The PDK used here is ASAP7 with modified .lib files: the timing, capacitance and power values were changed, while the .lef, .gds and wire RC files are unchanged. All results below are for the modified .lib, and differ from what the original PDK gives.

**src/rtl/spi_bus_arbiter.sv**
```systemverilog
// spi_bus_arbiter: shares one spi_master between two byte-stream requesters.
// Requester 0 is the mode/config sequencer and requester 1 is the status poller.
// The arbiter owns chip-select. It enforces setup and gap timing around each
// grant, muxes start/data toward the master, and routes byte-complete pulses
// back to the granted requester. A watchdog reclaims the bus from a requester
// that holds it idle for too long.
module spi_bus_arbiter #(
    parameter int SS_SETUP = 2,
    parameter int SS_GAP   = 4,
    parameter int TIMEOUT  = 1024
) (
    input  logic       clk,
    input  logic       rst,
    input  logic       req0,
    input  logic       lock0,
    input  logic       start0,
    input  logic [7:0] data_in0,
    output logic       gnt0,
    output logic       done0,
    input  logic       req1,
    input  logic       lock1,
    input  logic       start1,
    input  logic [7:0] data_in1,
    output logic       gnt1,
    output logic       done1,
    output logic       m_start,
    output logic [7:0] m_data_in,
    output logic       m_ss,
    input  logic       m_busy,
    input  logic       m_new_data,
    input  logic [7:0] m_data_out,
    output logic [7:0] rd_data,
    output logic       timeout_err
);

    localparam logic [15:0] SETUP_LAST = 16'(SS_SETUP - 1);
    localparam logic [15:0] GAP_LAST   = 16'(SS_GAP - 1);
    localparam logic [15:0] WD_LAST    = 16'(TIMEOUT - 1);

    typedef enum logic [1:0] {
        IDLE    = 2'd0,
        SETUP   = 2'd1,
        ACTIVE  = 2'd2,
        RELEASE = 2'd3
    } state_t;

    state_t      r_state;
    state_t      w_state_nxt;
    logic        r_gnt0;
    logic        r_gnt1;
    logic        r_ss;
    logic        r_last;
    logic        r_tmo;
    logic [15:0] r_cnt;

    logic        w_gnt0_nxt;
    logic        w_gnt1_nxt;
    logic        w_ss_nxt;
    logic        w_last_nxt;
    logic        w_tmo_nxt;
    logic [15:0] w_cnt_nxt;

    // Request signals of whichever requester currently holds the grant.
    // With no grant these are all 0, so nothing leaks through to the master.
    logic w_req_g;
    logic w_lock_g;
    logic w_start_g;
    logic w_active;
    logic w_idle_cyc;

    assign w_req_g    = (r_gnt0 & req0)   | (r_gnt1 & req1);
    assign w_lock_g   = (r_gnt0 & lock0)  | (r_gnt1 & lock1);
    assign w_start_g  = (r_gnt0 & start0) | (r_gnt1 & start1);
    assign w_active   = (r_state == ACTIVE);
    assign w_idle_cyc = !m_busy && !w_start_g;

    assign m_start     = w_active & w_start_g;
    assign m_data_in   = r_gnt0 ? data_in0 : (r_gnt1 ? data_in1 : 8'h00);
    assign m_ss        = r_ss;
    assign gnt0        = r_gnt0;
    assign gnt1        = r_gnt1;
    assign done0       = m_new_data & r_gnt0;
    assign done1       = m_new_data & r_gnt1;
    assign rd_data     = m_data_out;
    assign timeout_err = r_tmo;

    // Register the state, grants, chip-select and the shared cycle counter.
    always_ff @(posedge clk) begin
        if (rst) begin
            r_state <= IDLE;
            r_gnt0  <= 1'b0;
            r_gnt1  <= 1'b0;
            r_ss    <= 1'b1;
            r_last  <= 1'b1;
            r_tmo   <= 1'b0;
            r_cnt   <= 16'd0;
        end else begin
            r_state <= w_state_nxt;
            r_gnt0  <= w_gnt0_nxt;
            r_gnt1  <= w_gnt1_nxt;
            r_ss    <= w_ss_nxt;
            r_last  <= w_last_nxt;
            r_tmo   <= w_tmo_nxt;
            r_cnt   <= w_cnt_nxt;
        end
    end

    // Next-state logic: grant, setup delay, active/watchdog, release gap.
    // r_cnt measures setup time in SETUP, idle time in ACTIVE and gap time in RELEASE.
    always_comb begin
        w_state_nxt = r_state;
        w_gnt0_nxt  = r_gnt0;
        w_gnt1_nxt  = r_gnt1;
        w_ss_nxt    = r_ss;
        w_last_nxt  = r_last;
        w_tmo_nxt   = 1'b0;
        w_cnt_nxt   = r_cnt;
        case (r_state)
            IDLE: begin
                // On a tie, the requester that was not served last wins.
                if (req0 && (!req1 || r_last)) begin
                    w_gnt0_nxt  = 1'b1;
                    w_ss_nxt    = 1'b0;
                    w_state_nxt = SETUP;
                    w_cnt_nxt   = 16'd0;
                end else if (req1) begin
                    w_gnt1_nxt  = 1'b1;
                    w_ss_nxt    = 1'b0;
                    w_state_nxt = SETUP;
                    w_cnt_nxt   = 16'd0;
                end
            end
            SETUP: begin
                if (r_cnt == SETUP_LAST) begin
                    w_state_nxt = ACTIVE;
                    w_cnt_nxt   = 16'd0;
                end else begin
                    w_cnt_nxt = r_cnt + 16'd1;
                end
            end
            ACTIVE: begin
                if (!w_lock_g && !w_req_g && w_idle_cyc) begin
                    w_gnt0_nxt  = 1'b0;
                    w_gnt1_nxt  = 1'b0;
                    w_ss_nxt    = 1'b1;
                    w_last_nxt  = r_gnt1;
                    w_state_nxt = RELEASE;
                    w_cnt_nxt   = 16'd0;
                end else if (w_idle_cyc) begin
                    if (r_cnt == WD_LAST) begin
                        w_gnt0_nxt  = 1'b0;
                        w_gnt1_nxt  = 1'b0;
                        w_ss_nxt    = 1'b1;
                        w_last_nxt  = r_gnt1;
                        w_tmo_nxt   = 1'b1;
                        w_state_nxt = RELEASE;
                        w_cnt_nxt   = 16'd0;
                    end else begin
                        w_cnt_nxt = r_cnt + 16'd1;
                    end
                end else begin
                    w_cnt_nxt = 16'd0;
                end
            end
            RELEASE: begin
                if (r_cnt == GAP_LAST) begin
                    w_state_nxt = IDLE;
                    w_cnt_nxt   = 16'd0;
                end else begin
                    w_cnt_nxt = r_cnt + 16'd1;
                end
            end
            default: begin
                w_state_nxt = IDLE;
                w_gnt0_nxt  = 1'b0;
                w_gnt1_nxt  = 1'b0;
                w_ss_nxt    = 1'b1;
                w_cnt_nxt   = 16'd0;
            end
        endcase
    end

endmodule

```
**config.mk**
```make
export PLATFORM = asap7
export DESIGN_NAME = spi_bus_arbiter
export DESIGN_NICKNAME = d
export VERILOG_FILES = /design/src/rtl/spi_bus_arbiter.sv
export SDC_FILE = /design/constraint.sdc
export NUM_CORES = 1
export LEC_CHECK = 0
export BC_NLDM_LIB_FILES = /design/modified/asap7sc7p5t_AO_RVT_FF_nldm_211120.lib /design/modified/asap7sc7p5t_INVBUF_RVT_FF_nldm_220122.lib /design/modified/asap7sc7p5t_OA_RVT_FF_nldm_211120.lib /design/modified/asap7sc7p5t_SIMPLE_RVT_FF_nldm_211120.lib /design/modified/asap7sc7p5t_SEQ_RVT_FF_nldm_220123.lib
export BUFFER_PORTS_ARGS = -buffer_cell BUFx2_ASAP7_75t_R
export CAP_MARGIN = 15
export CORE_MARGIN = 1.5
export CORE_UTILIZATION = 30
export CORNER = BC
export CTS_CLUSTER_DIAMETER = 30
export DETAILED_ROUTE_END_ITERATION = 12
export HOLD_SLACK_MARGIN = 3.0
export SLEW_MARGIN = 20
export SYNTH_ARGS = -nofsm -noshare
export SYNTH_HDL_FRONTEND = slang
export SYNTH_SLANG_ARGS = --single-unit
```
**constraint.sdc**
```tcl
# times in ps, capacitances in fF
create_clock -name clk -period 438 [get_ports clk]
set_input_delay 65.7 -clock clk [delete_from_list [all_inputs] [get_ports clk]]
set_output_delay 65.7 -clock clk [all_outputs]
set_load 1 [all_outputs]
```
**asap7_excerpts/config.mk**
```make
# Some lines of asap7/config.mk
# A value set with ?= is a default, which the design's own settings replace.
export DONT_USE_CELLS          = *x1p*_ASAP7* *xp*_ASAP7*
export DONT_USE_CELLS          += SDF* ICG*
export MIN_ROUTING_LAYER       ?= M2
export MIN_CLK_ROUTING_LAYER   ?= M4
export MAX_ROUTING_LAYER       ?= M7
```
**asap7_excerpts/tech.lef**
```lef
# Some lines of asap7/lef/asap7_tech_1x_201209.lef
LAYER M2
  TYPE ROUTING ;
  DIRECTION HORIZONTAL ;
  WIDTH 0.018 ;
  PITCH 0.045 0.036 ;
END M2
LAYER M3
  TYPE ROUTING ;
  DIRECTION VERTICAL ;
  PITCH 0.036 ;
  WIDTH 0.018 ;
END M3
LAYER M4
  TYPE ROUTING ;
  DIRECTION HORIZONTAL ;
  PITCH 0.048 ;
  WIDTH 0.024 ;
END M4
LAYER M5
  TYPE ROUTING ;
  DIRECTION VERTICAL ;
  PITCH 0.048 ;
  WIDTH 0.024 ;
END M5
LAYER M6
  TYPE ROUTING ;
  DIRECTION HORIZONTAL ;
  PITCH 0.064 ;
  WIDTH 0.032 ;
END M6
LAYER M7
  TYPE ROUTING ;
  DIRECTION VERTICAL ;
  PITCH 0.064 ;
  WIDTH 0.032 ;
  TYPE ROUTING ;
  DIRECTION VERTICAL ;
END M7
# Some lines of asap7/lef/asap7sc7p5t_28_R_1x_220121a.lef
SITE asap7sc7p5t
  CLASS CORE ;
  SIZE 0.054 BY 0.270 ;
END asap7sc7p5t
```
**asap7_excerpts/setRC.tcl**
```tcl
# Some lines of asap7/setRC.tcl
# kohm/um and fF/um, for estimates until the routed wires are extracted.
set_layer_rc -layer M2 -resistance 4.62311E-02 -capacitance 1.84542E-01
set_layer_rc -layer M3 -resistance 3.63251E-02 -capacitance 1.53955E-01
set_layer_rc -layer M4 -resistance 2.03083E-02 -capacitance 1.89434E-01
set_layer_rc -layer M5 -resistance 1.93005E-02 -capacitance 1.71593E-01
set_layer_rc -layer M6 -resistance 1.18619E-02 -capacitance 1.76146E-01
set_layer_rc -layer M7 -resistance 1.25311E-02 -capacitance 1.47030E-01
set_wire_rc -signal -resistance 3.23151E-02 -capacitance 1.73323E-01
set_wire_rc -clock -resistance 5.13971E-02 -capacitance 1.44549E-01
```
**asap7_excerpts/modified/cells.lib**
```liberty
/* modified .lib (not the original values) */
/* An excerpt, not the whole library; the values are the modified ones that the flow read. It holds,
   for a selection of cell families, the type with the most total area after synthesis of run 1.
   Some cells of the worst setup path after synthesis of run 1 are included. Some of that path's
   arcs have their delay table, with only the index points near the path's slews and loads. The
   other tables are samples, cut to their first index points. Units and nominal conditions, the same
   in each file, are given once. Other cells, attributes and tables are omitted. */
/* /design/modified/asap7sc7p5t_AO_RVT_FF_nldm_211120.lib (modified) */
library (asap7sc7p5t_AO_RVT_FF_nldm_211120) {
  delay_model : table_lookup;
  capacitive_load_unit (1,ff);
  leakage_power_unit : "1pW";
  time_unit : "1ps";
  voltage_unit : "1V";
  nom_voltage : 0.77;
  lu_table_template (delay_template_7x7_x1) {
    variable_1 : input_net_transition;
    variable_2 : total_output_net_capacitance;
  }
  power_lut_template (power_template_7x7_x1) {
    variable_1 : input_transition_time;
    variable_2 : total_output_net_capacitance;
  }
  cell (AO22x1_ASAP7_75t_R) {
    area : 0.13122;
    leakage_power () {
      value : 132.255;
    }
    pin (Y) {
      direction : output;
      function : "(A1 * A2) + (B1 * B2)";
      timing () {
        related_pin : "A1";
        timing_sense : positive_unate;
        timing_type : combinational;
        cell_rise (delay_template_7x7_x1) {
          index_1 ("5, 10, 20");
          index_2 ("0.72, 1.44");
          values ( \
            "10.8941, 12.6361", \
            "11.5691, 13.3089", \
            "12.8445, 14.5925" \
          );
        }
      }
      internal_power () {
        related_pin : "B2";
        when : "(!A1 * !A2 * B1)";
        rise_power (power_template_7x7_x1) {
          index_1 ("5, 10");
          index_2 ("0.72, 1.44, 2.88");
          values ( \
            "0.126989, 0.132181, 0.137815", \
            "0.12268, 0.12757, 0.133271" \
          );
        }
      }
    }
    pin (A1) {
      direction : input;
      capacitance : 0.431726;
    }
    pin (A2) {
      direction : input;
      capacitance : 0.469137;
    }
    pin (B1) {
      direction : input;
      capacitance : 0.457065;
    }
    pin (B2) {
      direction : input;
      capacitance : 0.484774;
    }
  }
}
/* /design/modified/asap7sc7p5t_INVBUF_RVT_FF_nldm_220122.lib (modified) */
library (asap7sc7p5t_INVBUF_RVT_FF_nldm_211120) {
  lu_table_template (delay_template_7x7_x1) {
    variable_1 : input_net_transition;
    variable_2 : total_output_net_capacitance;
  }
  cell (BUFx2_ASAP7_75t_R) {
    area : 0.0729;
    leakage_power () {
      value : 160.91;
    }
    pin (Y) {
      direction : output;
      function : "A";
      timing () {
        related_pin : "A";
        timing_sense : positive_unate;
        timing_type : combinational;
        cell_rise (delay_template_7x7_x1) {
          index_1 ("5, 10");
          index_2 ("1.44, 2.88");
          values ( \
            "7.6998, 9.08748", \
            "8.625, 10.0091" \
          );
        }
      }
    }
    pin (A) {
      direction : input;
      capacitance : 0.611665;
    }
  }
  cell (INVx1_ASAP7_75t_R) {
    area : 0.04374;
    leakage_power () {
      value : 58.0568;
    }
    pin (Y) {
      direction : output;
      function : "!A";
      timing () {
        related_pin : "A";
        timing_sense : negative_unate;
        timing_type : combinational;
        cell_rise (delay_template_7x7_x1) {
          index_1 ("5, 10");
          index_2 ("0.72, 1.44");
          values ( \
            "4.83918, 6.67921", \
            "6.21629, 8.24607" \
          );
        }
      }
    }
    pin (A) {
      direction : input;
      capacitance : 0.834134;
    }
  }
}
/* /design/modified/asap7sc7p5t_OA_RVT_FF_nldm_211120.lib (modified) */
library (asap7sc7p5t_OA_RVT_FF_nldm_211120) {
  lu_table_template (delay_template_7x7_x1) {
    variable_1 : input_net_transition;
    variable_2 : total_output_net_capacitance;
  }
  cell (OAI21x1_ASAP7_75t_R) {
    area : 0.11664;
    leakage_power () {
      value : 159.34;
    }
    pin (Y) {
      direction : output;
      function : "(!A1 * !A2) + (!B)";
      timing () {
        related_pin : "A1";
        timing_sense : negative_unate;
        timing_type : combinational;
        cell_rise (delay_template_7x7_x1) {
          index_1 ("5, 10, 20");
          index_2 ("0.72, 1.44, 2.88");
          values ( \
            "6.86169, 8.58604, 11.9223", \
            "8.21657, 9.91386, 13.2603", \
            "10.4777, 12.5771, 16.1618" \
          );
        }
      }
    }
    pin (A1) {
      direction : input;
      capacitance : 1.84642;
    }
    pin (A2) {
      direction : input;
      capacitance : 1.60759;
    }
    pin (B) {
      direction : input;
      capacitance : 2.05455;
    }
  }
}
/* /design/modified/asap7sc7p5t_SIMPLE_RVT_FF_nldm_211120.lib (modified) */
library (asap7sc7p5t_SIMPLE_RVT_FF_nldm_250407) {
  lu_table_template (delay_template_7x7) {
    variable_1 : input_net_transition;
    variable_2 : total_output_net_capacitance;
  }
  power_lut_template (power_template_7x7) {
    variable_1 : input_transition_time;
    variable_2 : total_output_net_capacitance;
  }
  cell (AND3x2_ASAP7_75t_R) {
    area : 0.10206;
    pin (Y) {
      direction : output;
      function : "(A * B * C)";
      timing () {
        related_pin : "C";
        timing_sense : positive_unate;
        timing_type : combinational;
        cell_rise (delay_template_7x7) {
          index_1 ("5, 10");
          index_2 ("1.44, 2.88, 5.76");
          values ( \
            "12.9329, 14.7505, 17.7631", \
            "13.365, 15.18, 18.1943" \
          );
        }
      }
    }
    pin (A) {
      direction : input;
      capacitance : 0.758786;
    }
    pin (B) {
      direction : input;
      capacitance : 0.710309;
    }
    pin (C) {
      direction : input;
      capacitance : 0.748801;
    }
  }
  cell (AND4x1_ASAP7_75t_R) {
    area : 0.10206;
    cell_leakage_power : 93.7075;
    leakage_power () {
      value : 93.7075;
    }
    pin (Y) {
      direction : output;
      function : "(A * B * C * D)";
      internal_power () {
        related_pin : "D";
        rise_power (power_template_7x7) {
          index_1 ("5, 10");
          index_2 ("0.72, 1.44, 2.88");
          values ( \
            "0.258038, 0.262926, 0.270991", \
            "0.251406, 0.2562, 0.26394" \
          );
        }
      }
    }
    pin (A) {
      direction : input;
      capacitance : 0.762804;
    }
    pin (B) {
      direction : input;
      capacitance : 0.712076;
    }
    pin (C) {
      direction : input;
      capacitance : 0.710049;
    }
    pin (D) {
      direction : input;
      capacitance : 0.730865;
    }
  }
  cell (NAND2x1_ASAP7_75t_R) {
    area : 0.08748;
    cell_leakage_power : 132.171;
    leakage_power () {
      value : 132.171;
    }
    pin (Y) {
      direction : output;
      function : "(!A) + (!B)";
      timing () {
        related_pin : "A";
        timing_sense : negative_unate;
        timing_type : combinational;
        cell_rise (delay_template_7x7) {
          index_1 ("5, 10");
          index_2 ("0.72, 1.44, 2.88");
          values ( \
            "6.1264, 7.70819, 10.7829", \
            "7.42124, 9.01248, 12.1082" \
          );
        }
      }
    }
    pin (A) {
      direction : input;
      capacitance : 1.21925;
    }
    pin (B) {
      direction : input;
      capacitance : 1.22102;
    }
  }
  cell (NOR2x1_ASAP7_75t_R) {
    area : 0.08748;
    cell_leakage_power : 57.7999;
    leakage_power () {
      value : 57.7999;
    }
    pin (Y) {
      direction : output;
      function : "(!A * !B)";
      timing () {
        related_pin : "A";
        timing_sense : negative_unate;
        timing_type : combinational;
        cell_rise (delay_template_7x7) {
          index_1 ("5, 10");
          index_2 ("0.72, 1.44, 2.88");
          values ( \
            "5.62883, 7.19599, 10.2612", \
            "6.63989, 8.25707, 11.3376" \
          );
        }
      }
    }
    pin (A) {
      direction : input;
      capacitance : 1.35091;
    }
    pin (B) {
      direction : input;
      capacitance : 1.3692;
    }
  }
  cell (OR3x1_ASAP7_75t_R) {
    area : 0.08748;
    cell_leakage_power : 152.166;
    leakage_power () {
      value : 152.166;
    }
    pin (Y) {
      direction : output;
      function : "(A) + (B) + (C)";
    }
    pin (A) {
      direction : input;
      capacitance : 0.738675;
    }
    pin (B) {
      direction : input;
      capacitance : 0.692901;
    }
    pin (C) {
      direction : input;
      capacitance : 0.730283;
    }
  }
  cell (OR4x1_ASAP7_75t_R) {
    area : 0.10206;
    pin (Y) {
      direction : output;
      function : "(A) + (B) + (C) + (D)";
      timing () {
        related_pin : "C";
        timing_sense : positive_unate;
        timing_type : combinational;
        cell_fall (delay_template_7x7) {
          index_1 ("10, 20");
          index_2 ("1.44, 2.88, 5.76");
          values ( \
            "23.3065, 27.1214, 33.5384", \
            "24.7349, 28.55, 34.9692" \
          );
        }
      }
    }
    pin (A) {
      direction : input;
      capacitance : 0.742331;
    }
    pin (B) {
      direction : input;
      capacitance : 0.693419;
    }
    pin (C) {
      direction : input;
      capacitance : 0.691937;
    }
    pin (D) {
      direction : input;
      capacitance : 0.712401;
    }
  }
  cell (XNOR2x2_ASAP7_75t_R) {
    area : 0.16038;
    cell_leakage_power : 297.924;
    leakage_power () {
      value : 297.924;
    }
    pin (Y) {
      direction : output;
      function : "(A * B) + (!A * !B)";
    }
    pin (A) {
      direction : input;
      capacitance : 1.22293;
    }
    pin (B) {
      direction : input;
      capacitance : 1.1462;
    }
  }
  cell (XOR2x2_ASAP7_75t_R) {
    area : 0.16038;
    pin (Y) {
      direction : output;
      function : "(A * !B) + (!A * B)";
      timing () {
        related_pin : "B";
        timing_sense : non_unate;
        timing_type : combinational;
        cell_rise (delay_template_7x7) {
          index_1 ("10, 20");
          index_2 ("1.44, 2.88");
          values ( \
            "28.4392, 31.3799", \
            "31.7546, 34.6928" \
          );
        }
      }
    }
    pin (A) {
      direction : input;
      capacitance : 1.12528;
    }
    pin (B) {
      direction : input;
      capacitance : 1.22237;
    }
  }
}
/* /design/modified/asap7sc7p5t_SEQ_RVT_FF_nldm_220123.lib (modified) */
library (asap7sc7p5t_SEQ_RVT_FF_nldm_220123) {
  lu_table_template (delay_template_7x7) {
    variable_1 : input_net_transition;
    variable_2 : total_output_net_capacitance;
  }
  power_lut_template (passive_power_template_7x1) {
    variable_1 : input_transition_time;
  }
  cell (DFFHQNx1_ASAP7_75t_R) {
    area : 0.2916;
    leakage_power () {
      value : 210.977;
    }
    pin (QN) {
      direction : output;
      function : "IQN";
      timing () {
        related_pin : "CLK";
        timing_sense : non_unate;
        timing_type : rising_edge;
        cell_fall (delay_template_7x7) {
          index_1 ("5, 10");
          index_2 ("2.88, 5.76");
          values ( \
            "26.6019, 32.2723", \
            "27.5808, 33.2506" \
          );
        }
      }
    }
    pin (CLK) {
      direction : input;
      capacitance : 0.563771;
      internal_power () {
        when : "(!D * !QN)";
        fall_power (passive_power_template_7x1) {
          index_1 ("5, 10");
          values ( \
            "0.861327, 0.854374" \
          );
        }
      }
    }
    pin (D) {
      direction : input;
      capacitance : 0.671058;
    }
    ff (IQN,IQNN) {
      clocked_on : "CLK";
      next_state : "!D";
    }
  }
}
```
Results with the modified .lib:
# [Word level (Yosys, flattened, before mapping)]
# Index checks and enable logic that the tools add are counted.
# Widths: inputs -> output; s select.
[classes] add_sub_neg=1 n_eq_ne=14 n_mux=36 bitwise=14 n_reduce_logical=20
[ops] op="$mux 16" n=7
[ops] op="$pmux 16 s4" n=1
[ops] op="$add 16x1->16 const B" n=1
[ops] op="$eq 16x1->1 const B" n=1
[ops] op="$eq 16x10->1 const B" n=1
[ops] op="$eq 16x2->1 const B" n=1
[ops] op="$mux 8" n=2
[ops] op="$mux 1" n=15
[ops] op="$mux 2" n=7
[ops] op="$ne 2x2->1 const B" n=5
[ops] op="$reduce_and 5->1" n=2
[ops] op="$and 1x1->1" n=9
[ops] op="$pmux 2 s4" n=1
[ops] op="$reduce_and 4->1" n=2
[ops] op="$ne 3x1->1 const B" n=2
[ops] op="$pmux 1 s2" n=3
[ops] op="$reduce_bool 2->1" n=3
[ops] op="$logic_not 1->1" n=5
[ops] op="$eq 2x2->1 const B" n=2
[ops] op="$logic_and 1x1->1" n=4
[ops] op="$reduce_or 4->1" n=1
[ops] op="$ne 3x3->1 const B" n=1
[ops] op="$or 1x1->1" n=3
[ops] op="$reduce_and 3->1" n=1
[ops] op="4 further kinds" n=5
[totals] ff_bits=23 in_bits=34 out_inout_bits=23 elab_cells=92

# [Longest topological paths before layout]
# Gate-level depths: netlist of run 1.
[depth] word_depth=7 mapped_depth=7 mapped_depth_nobuf=5

# [Least setup slack after synthesis of run 1]
# OpenSTA, ideal clock, no wires.
[synth_path] kind="reg-to-reg" start="register r_cnt[5]" end="register r_cnt[13]" setup_ps=9.5 t_arrival_ps=154.3 t_required_ps=428.5 setup_slack_ps=274.2 stages_incl_launch_ff=6 n_path_buf=0 period_less_slack_ps=163.8 cell_sequence="DFFHQNx1 > OR4x2 > OR4x1 > OR3x2 > XOR2x2 > AND3x2"
[synth_between] elab_chain_len=5 word_cells_on_any_way=10 classes_between="add/sub (1); eq/ne (3); mux (6)"
[synth_rtl] element="start, declared" line_no="54" rtl="logic [15:0] r_cnt;"
[synth_rtl] element="start signal, assigned" line_no="104" rtl="r_cnt <= w_cnt_nxt;"
[synth_rtl] element="$add 16x1->16 or $eq 16x10->1 (tied branches)"
[synth_rtl] element="$mux 16" line_no="150" rtl="if (r_cnt == WD_LAST) begin"
[synth_rtl] element="$mux 16" line_no="149" rtl="end else if (w_idle_cyc) begin"
[synth_rtl] element="$mux 16" line_no="142" rtl="if (!w_lock_g && !w_req_g && w_idle_cyc) begin"
[synth_rtl] element="$pmux 16 s4 (*)" line_no="118" rtl="case (r_state)"
# Every way passes the cells marked *; elsewhere a longest branch is shown, timed or not.
# A chain may end at the register's enable or synchronous reset.

# [Worst setup path in the final report of run 1]
[layout_path] start="register r_cnt[1]" end="register r_cnt[13]"
# Same word-level chain as after synthesis.

# [Use of the excerpt's cells after synthesis of run 1]
[synth_cells_by_type] cell_type="DFFHQNx1" n=23 total_area_um2=6.707
[synth_cells_by_type] cell_type="AO22x1" n=11 total_area_um2=1.443
[synth_cells_by_type] cell_type="AND4x1" n=11 total_area_um2=1.123
[synth_cells_by_type] cell_type="OAI21x1" n=9 total_area_um2=1.050
[synth_cells_by_type] cell_type="BUFx2" n=14 total_area_um2=1.021
[synth_cells_by_type] cell_type="XNOR2x2" n=4 total_area_um2=0.642
[synth_cells_by_type] cell_type="XOR2x2" n=4 total_area_um2=0.642
[synth_cells_by_type] cell_type="NAND2x1" n=7 total_area_um2=0.612
[synth_cells_by_type] cell_type="OR3x1" n=7 total_area_um2=0.612
[synth_cells_by_type] cell_type="INVx1" n=12 total_area_um2=0.525
[synth_cells_by_type] cell_type="OR4x1" n=3 total_area_um2=0.306
[synth_cells_by_type] cell_type="NOR2x1" n=3 total_area_um2=0.262
[synth_cells_by_type] cell_type="AND3x2" n=1 total_area_um2=0.102
[synth_cells_by_type] cell_type="types not in the excerpt (18)" n=48 total_area_um2=5.030
[synth_cells_by_type] cell_type="all cells" n=157 total_area_um2=20.077

# [Cell delays on the worst setup path before layout of run 1]
# OpenSTA, ideal clock, no wires.
[synth_path_start] kind="reg-to-reg" launch_clock_arrival_ps=0.0
[synth_path_arcs] cell_type="DFFHQNx1" pins="CLK -> QN" edges="rise -> fall" input_slew_ps=0.0 fanout=4 output_load_fF=4.90 arc_delay_ps=29.6 t_out_ps=29.6
[synth_path_arcs] cell_type="OR4x2" pins="B -> Y" edges="fall -> fall" input_slew_ps=21.9 fanout=6 output_load_fF=5.92 arc_delay_ps=34.1 t_out_ps=63.7
[synth_path_arcs] cell_type="OR4x1" pins="C -> Y" edges="fall -> fall" input_slew_ps=19.2 fanout=3 output_load_fF=2.07 arc_delay_ps=26.3 t_out_ps=90.0
[synth_path_arcs] cell_type="OR3x2" pins="C -> Y" edges="fall -> fall" input_slew_ps=13.6 fanout=3 output_load_fF=3.52 arc_delay_ps=24.2 t_out_ps=114.2
[synth_path_arcs] cell_type="XOR2x2" pins="B -> Y" edges="fall -> rise" input_slew_ps=12.6 fanout=1 output_load_fF=0.75 arc_delay_ps=27.9 t_out_ps=142.1
[synth_path_arcs] cell_type="AND3x2" pins="C -> Y" edges="rise -> rise" input_slew_ps=7.9 fanout=1 output_load_fF=0.67 arc_delay_ps=12.2 t_out_ps=154.3
[synth_capture] t_arrival_ps=154.3 t_required_ps=428.5 setup_slack_ps=274.2

Results with the modified .lib:
==> results.md, run 1 <==
* WL M2 at 151 um
* ANT nets after route at 0
* Synth Flop Type: DFFHQNx1
* Die width at 11.2 um
* CTS Sinks at 23
* Switching part of the total at 35.2%
* Syn Area/Cell at 0.128 um2
* Clock share of power at 14.3%
* Synth async-reset ratio at 0%
* Sequential share of power at 47.3%
* Netlist Area Pre-Place at 20.1 um2
* Post-CTS Hold Fix Bufs at 0
* Sequential share of the synthesized area at 33.4%
* Power Density at 10600 nW/um2
* WL per Instance at 1.61 um
* Diode count at 0
* P_int at 164 uW
* Detailed Route Iter0 Violations at 33
* Worst Path Required at 455 ps
* WL M4 at 15 um
* Max-cap violations at 0
* Syn-to-layout area delta at 18.4%
* Via count at 1457
* Arr. time, crit path at 200 ps
* Pins over their slew limit at 0
* DP Wirelength at 309 um
* Die footprint at 125 um2
* Status: completed
* Crit share post-route at 41.7%
* First-pass GRT wire length at 627 um
* Fin. Hold Viols at 0
* M3 wire len at 185 um
* Relative slew slack at 61.9%
* Leak at 23.1 nW
* Max Freq at 5470 MHz
* Net switching power at 88.7 uW
* Vias in the first global route at 1415
* HP Class: reg2reg
* Via density at 6.00
* Clock Skews at 2.51 ps
* Clock slew at reported path FFs at 18 ps
* Die H at 11.2 um
* Syn Nets at 191
* Most frequent cells in the layout: BUFx2 (44), DFFHQNx1 (23), INVx1 (12)
* CTS max path bufs at 2
* Share of cells above drive strength 1 at 42.2%
* Final setup viols at 0
* Root Buffer: BUFx2
* H-tree levels at 1
* Crit Path Class: reg2reg
* CTS tree: built
* Commonest non-fill, non-tap cell in the layout: BUFx2
* GPL Wtd Cong at 0.508
* Cells after Synth at 157
* Initial cell density of the core at 31.4%
* Clock buffers created by TritonCTS at 3
* Total I/O pin count at 57
* Row cnt at 29
* Tot Pwr at 252 uW
* Crit-path max FO at 14
* WL final at 391 um
* Clock latency on the worst-skew pair at 22 ps
* IO buf count at 40
* Layout Nets at 220
* TNS Setup at 0 ps
* Drt drc at 0
* Yosys warnings at 1
* Core Area at 63.8 um2
* Endpoint type of the worst setup path: flop
* Worst Tran Pin Value at 122 ps
* Resized Gates After CTS at 0
* Post-CTS setup buffers at 0
* FF+latch count, synth at 23
* Total congestion overflow at 0
* Netlist cell types at 31
* Largest net degree at the start of global routing at 22
* Pre-antenna DRT Iters at 3
* Crit start category: flop
* Clock period minus worst slack at 183 ps
* Comb power frac at 38.4%
* Maximum vdd drop at 0.00185 V
* GRT Overall Usage at 3.87%
* RSZ-0062 raised after global routing: false
## cell usage after synthesis, types with 2 or more instances
cell	count	area share [%]
OA21x2	3	1.5
NAND3x1	2	1.6
OR2x2	6	2.6
AOI21x1	2	1.2
BUFx3	2	0.87
NOR2x1	3	1.3
AND2x2	6	2.6
INVx1	12	2.6
XNOR2x2	4	3.2
XOR2x2	4	3.2
BUFx2	14	5.1
OR3x1	7	3.1
OA211x2	3	1.7
AND3x1	11	4.8
OAI21x1	9	5.2
AO22x1	11	7.2
DFFHQNx1	23	33
NAND2x1	7	3.1
OR4x1	3	1.5
AND4x1	11	5.6
AO21x1	4	1.7
## critical path, stage by stage, from the launching register on
cell      delay [ps]
DFFHQNx1          35
OR4x1             29
AO21x1            35
OR3x2             32
XOR2x2            29
AND3x2            12
## metrics by stage
stage / area [um2] / setup slack, ps / hold slack (ps) / util [%] / instances
after CTS: 23.8 / 259 / 31.9 / 37.2 / 243
after detailed placement: 23.5 / 233 / 31.8 / 36.8 / 239
after floorplan: 20.1 / 274 / 29.5 / - / 157
after global placement: 23.5 / 233 / 31.6 / 36.8 / 239
after global routing: 23.8 / 252 / 33.1 / 37.2 / 243
final: 23.8 / 255 / 31.4 / 37.2 / 243
## layer usage
layer,share of wire (%),GRT usage (%),up-vias
M1,-,-,607
M7,0,0,-
M5,10,2.73,2
M4,3.8,1.00,50
M6,0,0.0511,0
M2,39,8.26,737
M3,47,7.02,61
## flip-flops by register name (all words and copies together) (netlist names)
name and cells:
r_last 1, m_ss 1, timeout_err 1, gnt0 1
gnt1 1, r_cnt 16, r_state 2
## final cells by class
class / count / area [um2]
Clock buffer: 4 / 0.292
Fill cell: 324 / 40.1
Multi-Input combinational cell: 105 / 11.6
Sequential cell: 23 / 6.71
Inverter: 13 / 0.583
Timing Repair Buffer: 40 / 2.92
Tap cell: 58 / 1.69
## power by group through the flow
stage	Combinational [mW]	Clock, mW	Sequential [mW]
global placement	0.0982	0	0.123
floorplan	0.0887	0	0.118
detailed placement	0.0982	0	0.123
global route	0.102	0.0386	0.120
CTS	0.0983	0.0370	0.120
finish	0.0969	0.0360	0.119
## logic make-up (layout without fill, tap and decap cells)
logic type	Yosys count	in the layout	share of synthesized area [%]
compound gates	35	35	21.9
xor+xnor	8	8	6.39
buf+inv	29	57	8.86
flops	23	23	33.4
simple gates	62	62	29.5
## worst paths after layout
path                                from   endpoint  slack (ps)  depth (start not counted)
worst max-delay path            r_cnt[1]  r_cnt[13]         255                          5
worst min-delay path            r_cnt[9]   r_cnt[9]          31                          2
worst max register to register  r_cnt[1]  r_cnt[13]         255                          5
worst min register to register  r_cnt[9]   r_cnt[9]          31                          2
(Power assumes the default switching activity.)
==> inputs of run 2 (changes only) <==
==> constraint.sdc (replaced) <==
# times in ps, capacitances in fF
create_clock -name clk -period 170 [get_ports clk]
set_input_delay 25.5 -clock clk [delete_from_list [all_inputs] [get_ports clk]]
set_output_delay 25.5 -clock clk [all_outputs]
set_load 1 [all_outputs]
Results with the modified .lib:
==> results.md, run 2 (synthesis results as in run 1) <==
* Initial cell density of the core at 31.4%
* RSZ-0062 raised after global routing: false
* Critical Path Start: r_cnt[1]
* Crit-path max FO at 5
* Via count at 1532
* Clock period minus worst slack at 153 ps
* Clock buffers created by TritonCTS at 3
* Max-cap violations at 0
* Commonest non-fill, non-tap cell in the layout: BUFx2
* Max FFs per register at 16
* Tot Pwr at 663 uW
* IO buf count at 40
* Multi-input logic area at 11.6 um2
* Maximum vdd drop at 0.00459 V
* HP Class: in2reg
* Worst Tran Pin Value at 49.8 ps
* Core Area at 63.8 um2
* Root Buffer: BUFx2
* Die footprint at 125 um2
* Relative slew slack at 84.4%
* Final core utilization at 38.5%
* Largest registers: r_cnt (16), r_state (2)
* Worst Path Required at 187 ps
* Worst r2r src: r_cnt[1]
* Resized Gates After CTS at 0
* CTS Sinks at 23
* Setup slack, reg-to-reg at 17 ps
* Reg2reg end: r_cnt[13]
* TNS Setup at 0 ps
* GRT Overall Usage at 3.81%
* DP Wirelength at 325 um
* Pre-CTS WS at 15.5 ps
* Final worst slack at 16.8 ps
* Storage element area at 6.71 um2
* Slowest CP cell: DFFHQNx1
* Crit Path Class: reg2reg
* WL final at 400 um
* Pre-antenna DRT Iters at 3
* Power Density at 27000 nW/um2
* GPL Wtd Cong at 0.516
* CP Cell Sequence: OR4x1 > AO21x1 > OR3x2 > XOR2x2 > AND3x2
* Clock Skews at 2.07 ps
* Die width at 11.2 um
* Final setup viols at 0
* Row cnt at 29
* WL per Instance at 1.59 um
* Status: completed
* Post-CTS Hold Fix Bufs at 0
* Hold path start: rst
* Crit start category: flop
* Crit share post-route at 90.1%
* Post-CTS setup buffers at 0
* Syn-to-layout area delta at 22.4%
* Clock slew at reported path FFs at 19 ps
* Total I/O pin count at 57
* Share of cells above drive strength 1 at 44.8%
* Most frequent cells in the layout: BUFx2 (44), DFFHQNx1 (23), INVx1 (12)
* ANT nets after route at 0
* Layout fillers at 311
* CTS tree: built
* Reg2Reg Depth at 5
* Die H at 11.2 um
* Leak at 25.0 nW
* Vias in the first global route at 1423
* Diode count at 0
* Endpoint type of the worst setup path: flop
* Max incr delay on CP at 35 ps
* Biggest register: r_cnt
* Max Freq at 6530 MHz
* Via density at 6.08
* Fin. Hold Viols at 0
* Total congestion overflow at 0
* Layout Nets at 229
* Largest net degree at the start of global routing at 17
* Hold WS at 16.6 ps
* Detailed Route Iter0 Violations at 12
* CTS max path bufs at 2
* Drt drc at 0
* Arr. time, crit path at 170 ps
* First-pass GRT wire length at 630 um
* Pins over their slew limit at 0
* Clock latency on the worst-skew pair at 22 ps
* Critical Path Sink: r_cnt[13]
* H-tree levels at 1
[run 2: per-layer routing]
metal / part of all wire (%) / up-vias / track usage (%) / wire length (um)
M6: 0 / 0 / 0.0511 / 0
M3: 48 / 77 / 7.25 / 193
M1: - / 625 / - / -
M5: 10 / 2 / 2.67 / 40
M4: 3.5 / 53 / 0.646 / 14
M7: 0 / - / 0 / 0
M2: 38 / 775 / 8.03 / 151
[run 2: how the worst min path moves through the flow]
stage	to	cells past startpoint
after floorplan	r_cnt[9]	2
after global placement	r_cnt[9]	2
after detailed placement	r_cnt[9]	2
after CTS	m_ss	3
after global routing	m_ss	3
final	m_ss	3
[run 2: cell type report]
type                    instances  area share [%]
multi-input cells             105            47.2
flip-flops and latches         23            27.3
repair buffers                 49            15.1
well taps                      58            6.88
inverters                      13            2.37
clock buffers                   4            1.19
[run 2: worst max-delay path, delay by kind of cell (launching register included)]
kind | cells | cell delay [ps]
AO/OA/AOI/OAI | 1 | 18
flip-flops | 1 | 35
AND/OR/NAND/NOR | 3 | 66
XOR/XNOR | 1 | 28
[run 2: metrics by stage]
stage               instances  area, um2
detailed placement        248       24.3
CTS                       252       24.6
global route              252       24.6
floorplan                 157       20.1
global placement          248       24.3
finish                    252       24.6
[run 2: power breakdown]
group          internal (mW)  switching, mW
clock                 0.0271         0.0658
combinational          0.122          0.149
sequential             0.280         0.0184
==> inputs of run 3 (changes only) <==
--- a/config.mk
+++ b/config.mk
@@ -8,6 +8,7 @@
 export BC_NLDM_LIB_FILES = /design/modified/asap7sc7p5t_AO_RVT_FF_nldm_211120.lib /design/modified/asap7sc7p5t_INVBUF_RVT_FF_nldm_220122.lib /design/modified/asap7sc7p5t_OA_RVT_FF_nldm_211120.lib /design/modified/asap7sc7p5t_SIMPLE_RVT_FF_nldm_211120.lib /design/modified/asap7sc7p5t_SEQ_RVT_FF_nldm_220123.lib
 export BUFFER_PORTS_ARGS = -buffer_cell BUFx2_ASAP7_75t_R
 export CAP_MARGIN = 15
+export CORE_ASPECT_RATIO = 1.2
 export CORE_MARGIN = 1.5
 export CORE_UTILIZATION = 30
 export CORNER = BC
Results with the modified .lib:
==> results.md, run 3 (synthesis results as in run 1) <==
* Layout fillers at 339
* Worst Path Required at 188 ps
* Biggest register: r_cnt
* Die footprint at 125 um2
* Clock slew at reported path FFs at 21 ps
* Most frequent cells in the layout: BUFx2 (43), DFFHQNx1 (23), INVx1 (12), BUFx3 (12)
* Via density at 5.85
* Largest net degree at the start of global routing at 17
* P_int at 426 uW
* Fin. Hold Viols at 0
* Clock share of power at 13.8%
* Clock period minus worst slack at 153 ps
* Initial cell density of the core at 31.2%
* Die width at 10.5 um
* Row cnt at 32
* Resized Gates After CTS at 0
* CTS max path bufs at 2
* Total congestion overflow at 0
* CTS Sinks at 23
* GRT Overall Usage at 4.08%
* Largest delay share family, worst path: simple AND/OR/NAND/NOR gates
* Detailed Route Iter0 Violations at 24
* Sequential share of power at 44.8%
* Crit Path Class: reg2reg
* Relative slew slack at 81.9%
* Syn-to-layout area delta at 24.5%
* Bufs and invs on worst path at 0
* Commonest non-fill, non-tap cell in the layout: BUFx2
* Switching part of the total at 35.6%
* Pins over their slew limit at 0
* IO buf count at 40
* Post-CTS setup buffers at 0
* Core Area at 64.4 um2
* Final core utilization at 38.8%
* Final setup viols at 0
* Clock latency on the worst-skew pair at 23 ps
* Layout Nets at 232
* H-tree levels at 1
* DP Wirelength at 333 um
* Crit start category: flop
* Endpoint type of the worst setup path: flop
* Total I/O pin count at 57
* Slowest CP cell: DFFHQNx1
* Max-cap violations at 0
* Worst Tran Pin Value at 58.0 ps
* Crit share post-route at 89.7%
* First-pass GRT wire length at 661 um
* Max Freq at 6560 MHz
* Max FFs per register at 16
* Arr. time, crit path at 171 ps
* RSZ-0062 raised after global routing: false
* Die H at 12.0 um
* Clock buffers created by TritonCTS at 3
* Status: completed
* Clock Skews at 3.07 ps
* Comb power frac at 41.4%
* Diode count at 0
* Multi-input logic area at 11.6 um2
* Largest registers: r_cnt (16), r_state (2)
* Share of cells above drive strength 1 at 45.7%
* WL final at 406 um
* ANT nets after route at 0
* CP Cell Sequence: OR4x2 > OR4x1 > OR3x2 > XOR2x2 > AND3x2
* TNS Setup at 0 ps
* Storage element area at 6.71 um2
* Net switching power at 236 uW
* Finished Cell Area at 25.0 um2
* Placement Cell Area at 24.7 um2
* Maximum vdd drop at 0.00532 V
* HP Class: in2reg
* Pre-antenna DRT Iters at 2
* Via count at 1526
* Vias in the first global route at 1449
* Leak at 25.8 nW
* Drt drc at 0
* Power Density at 26500 nW/um2
* Crit-path max FO at 3
* Post-CTS Hold Fix Bufs at 0
* WL per Instance at 1.56 um
* CTS tree: built
* Max incr delay on CP at 29 ps
* GPL Wtd Cong at 0.501
* Root Buffer: BUFx2
[run 3: changes by cell type in the layout (fill, tap and decap cells not counted)]
cell   before  now
BUFx2      44   43
BUFx3       9   12
INVx2       1    2
[run 3: per-stage QoR]
stage	setup WS (ps)	cells	hold WS, ps	total power [mW]
finish	17.4	261	15.6	0.662
global route	15.2	261	15.4	0.687
CTS	19.4	261	14.8	0.667
detailed placement	16.7	257	30.8	0.583
global placement	17.5	257	30.8	0.583
floorplan	6.15	157	29.5	0.531
[run 3: final timing paths]
check | start | end | slack, ps | cells after the start
hold / removal | rst | m_ss | 16 | 3
setup / recovery | r_cnt[7] | r_cnt[13] | 17 | 5
hold reg to reg | r_cnt[9] | r_cnt[9] | 31 | 2
setup reg to reg | r_cnt[7] | r_cnt[13] | 17 | 5
[run 3: final cells by class]
class | count | area share, %
inverters | 13 | 2.33
clock inverters | 1 | 0.233
clock buffers | 3 | 0.875
repair buffers | 52 | 15.9
flip-flops and latches | 23 | 26.8
multi-input cells | 105 | 46.4
well taps | 64 | 7.47
[run 3: per-layer routing]
layer  up-vias  wire length (um)  GRT usage (%)  share of wire [%]
M4          44                22           1.09                5.4
M2         789               167           8.58                 41
M3          60               187           7.96                 46
M7           -                 0              0                  0
M5           2                27           2.33                6.7
M6           0                 0         0.0499                  0
M1         631                 -              -                  -
[run 3: tightest hold or removal path, delay by kind of cell]
kind                   cells  cell delay, ps
buffers and inverters      1               7
AOI/OAI and AO/OA          2              12
[run 3: power groups by stage]
stage,clock [mW],combinational (mW),sequential [mW]
6_report,0.0911,0.274,0.296
5_1_grt,0.0997,0.289,0.298
4_1_cts,0.0924,0.277,0.297
3_5_place_dp,0,0.277,0.307
3_3_place_gp,0,0.276,0.306
2_1_floorplan,0,0.229,0.303
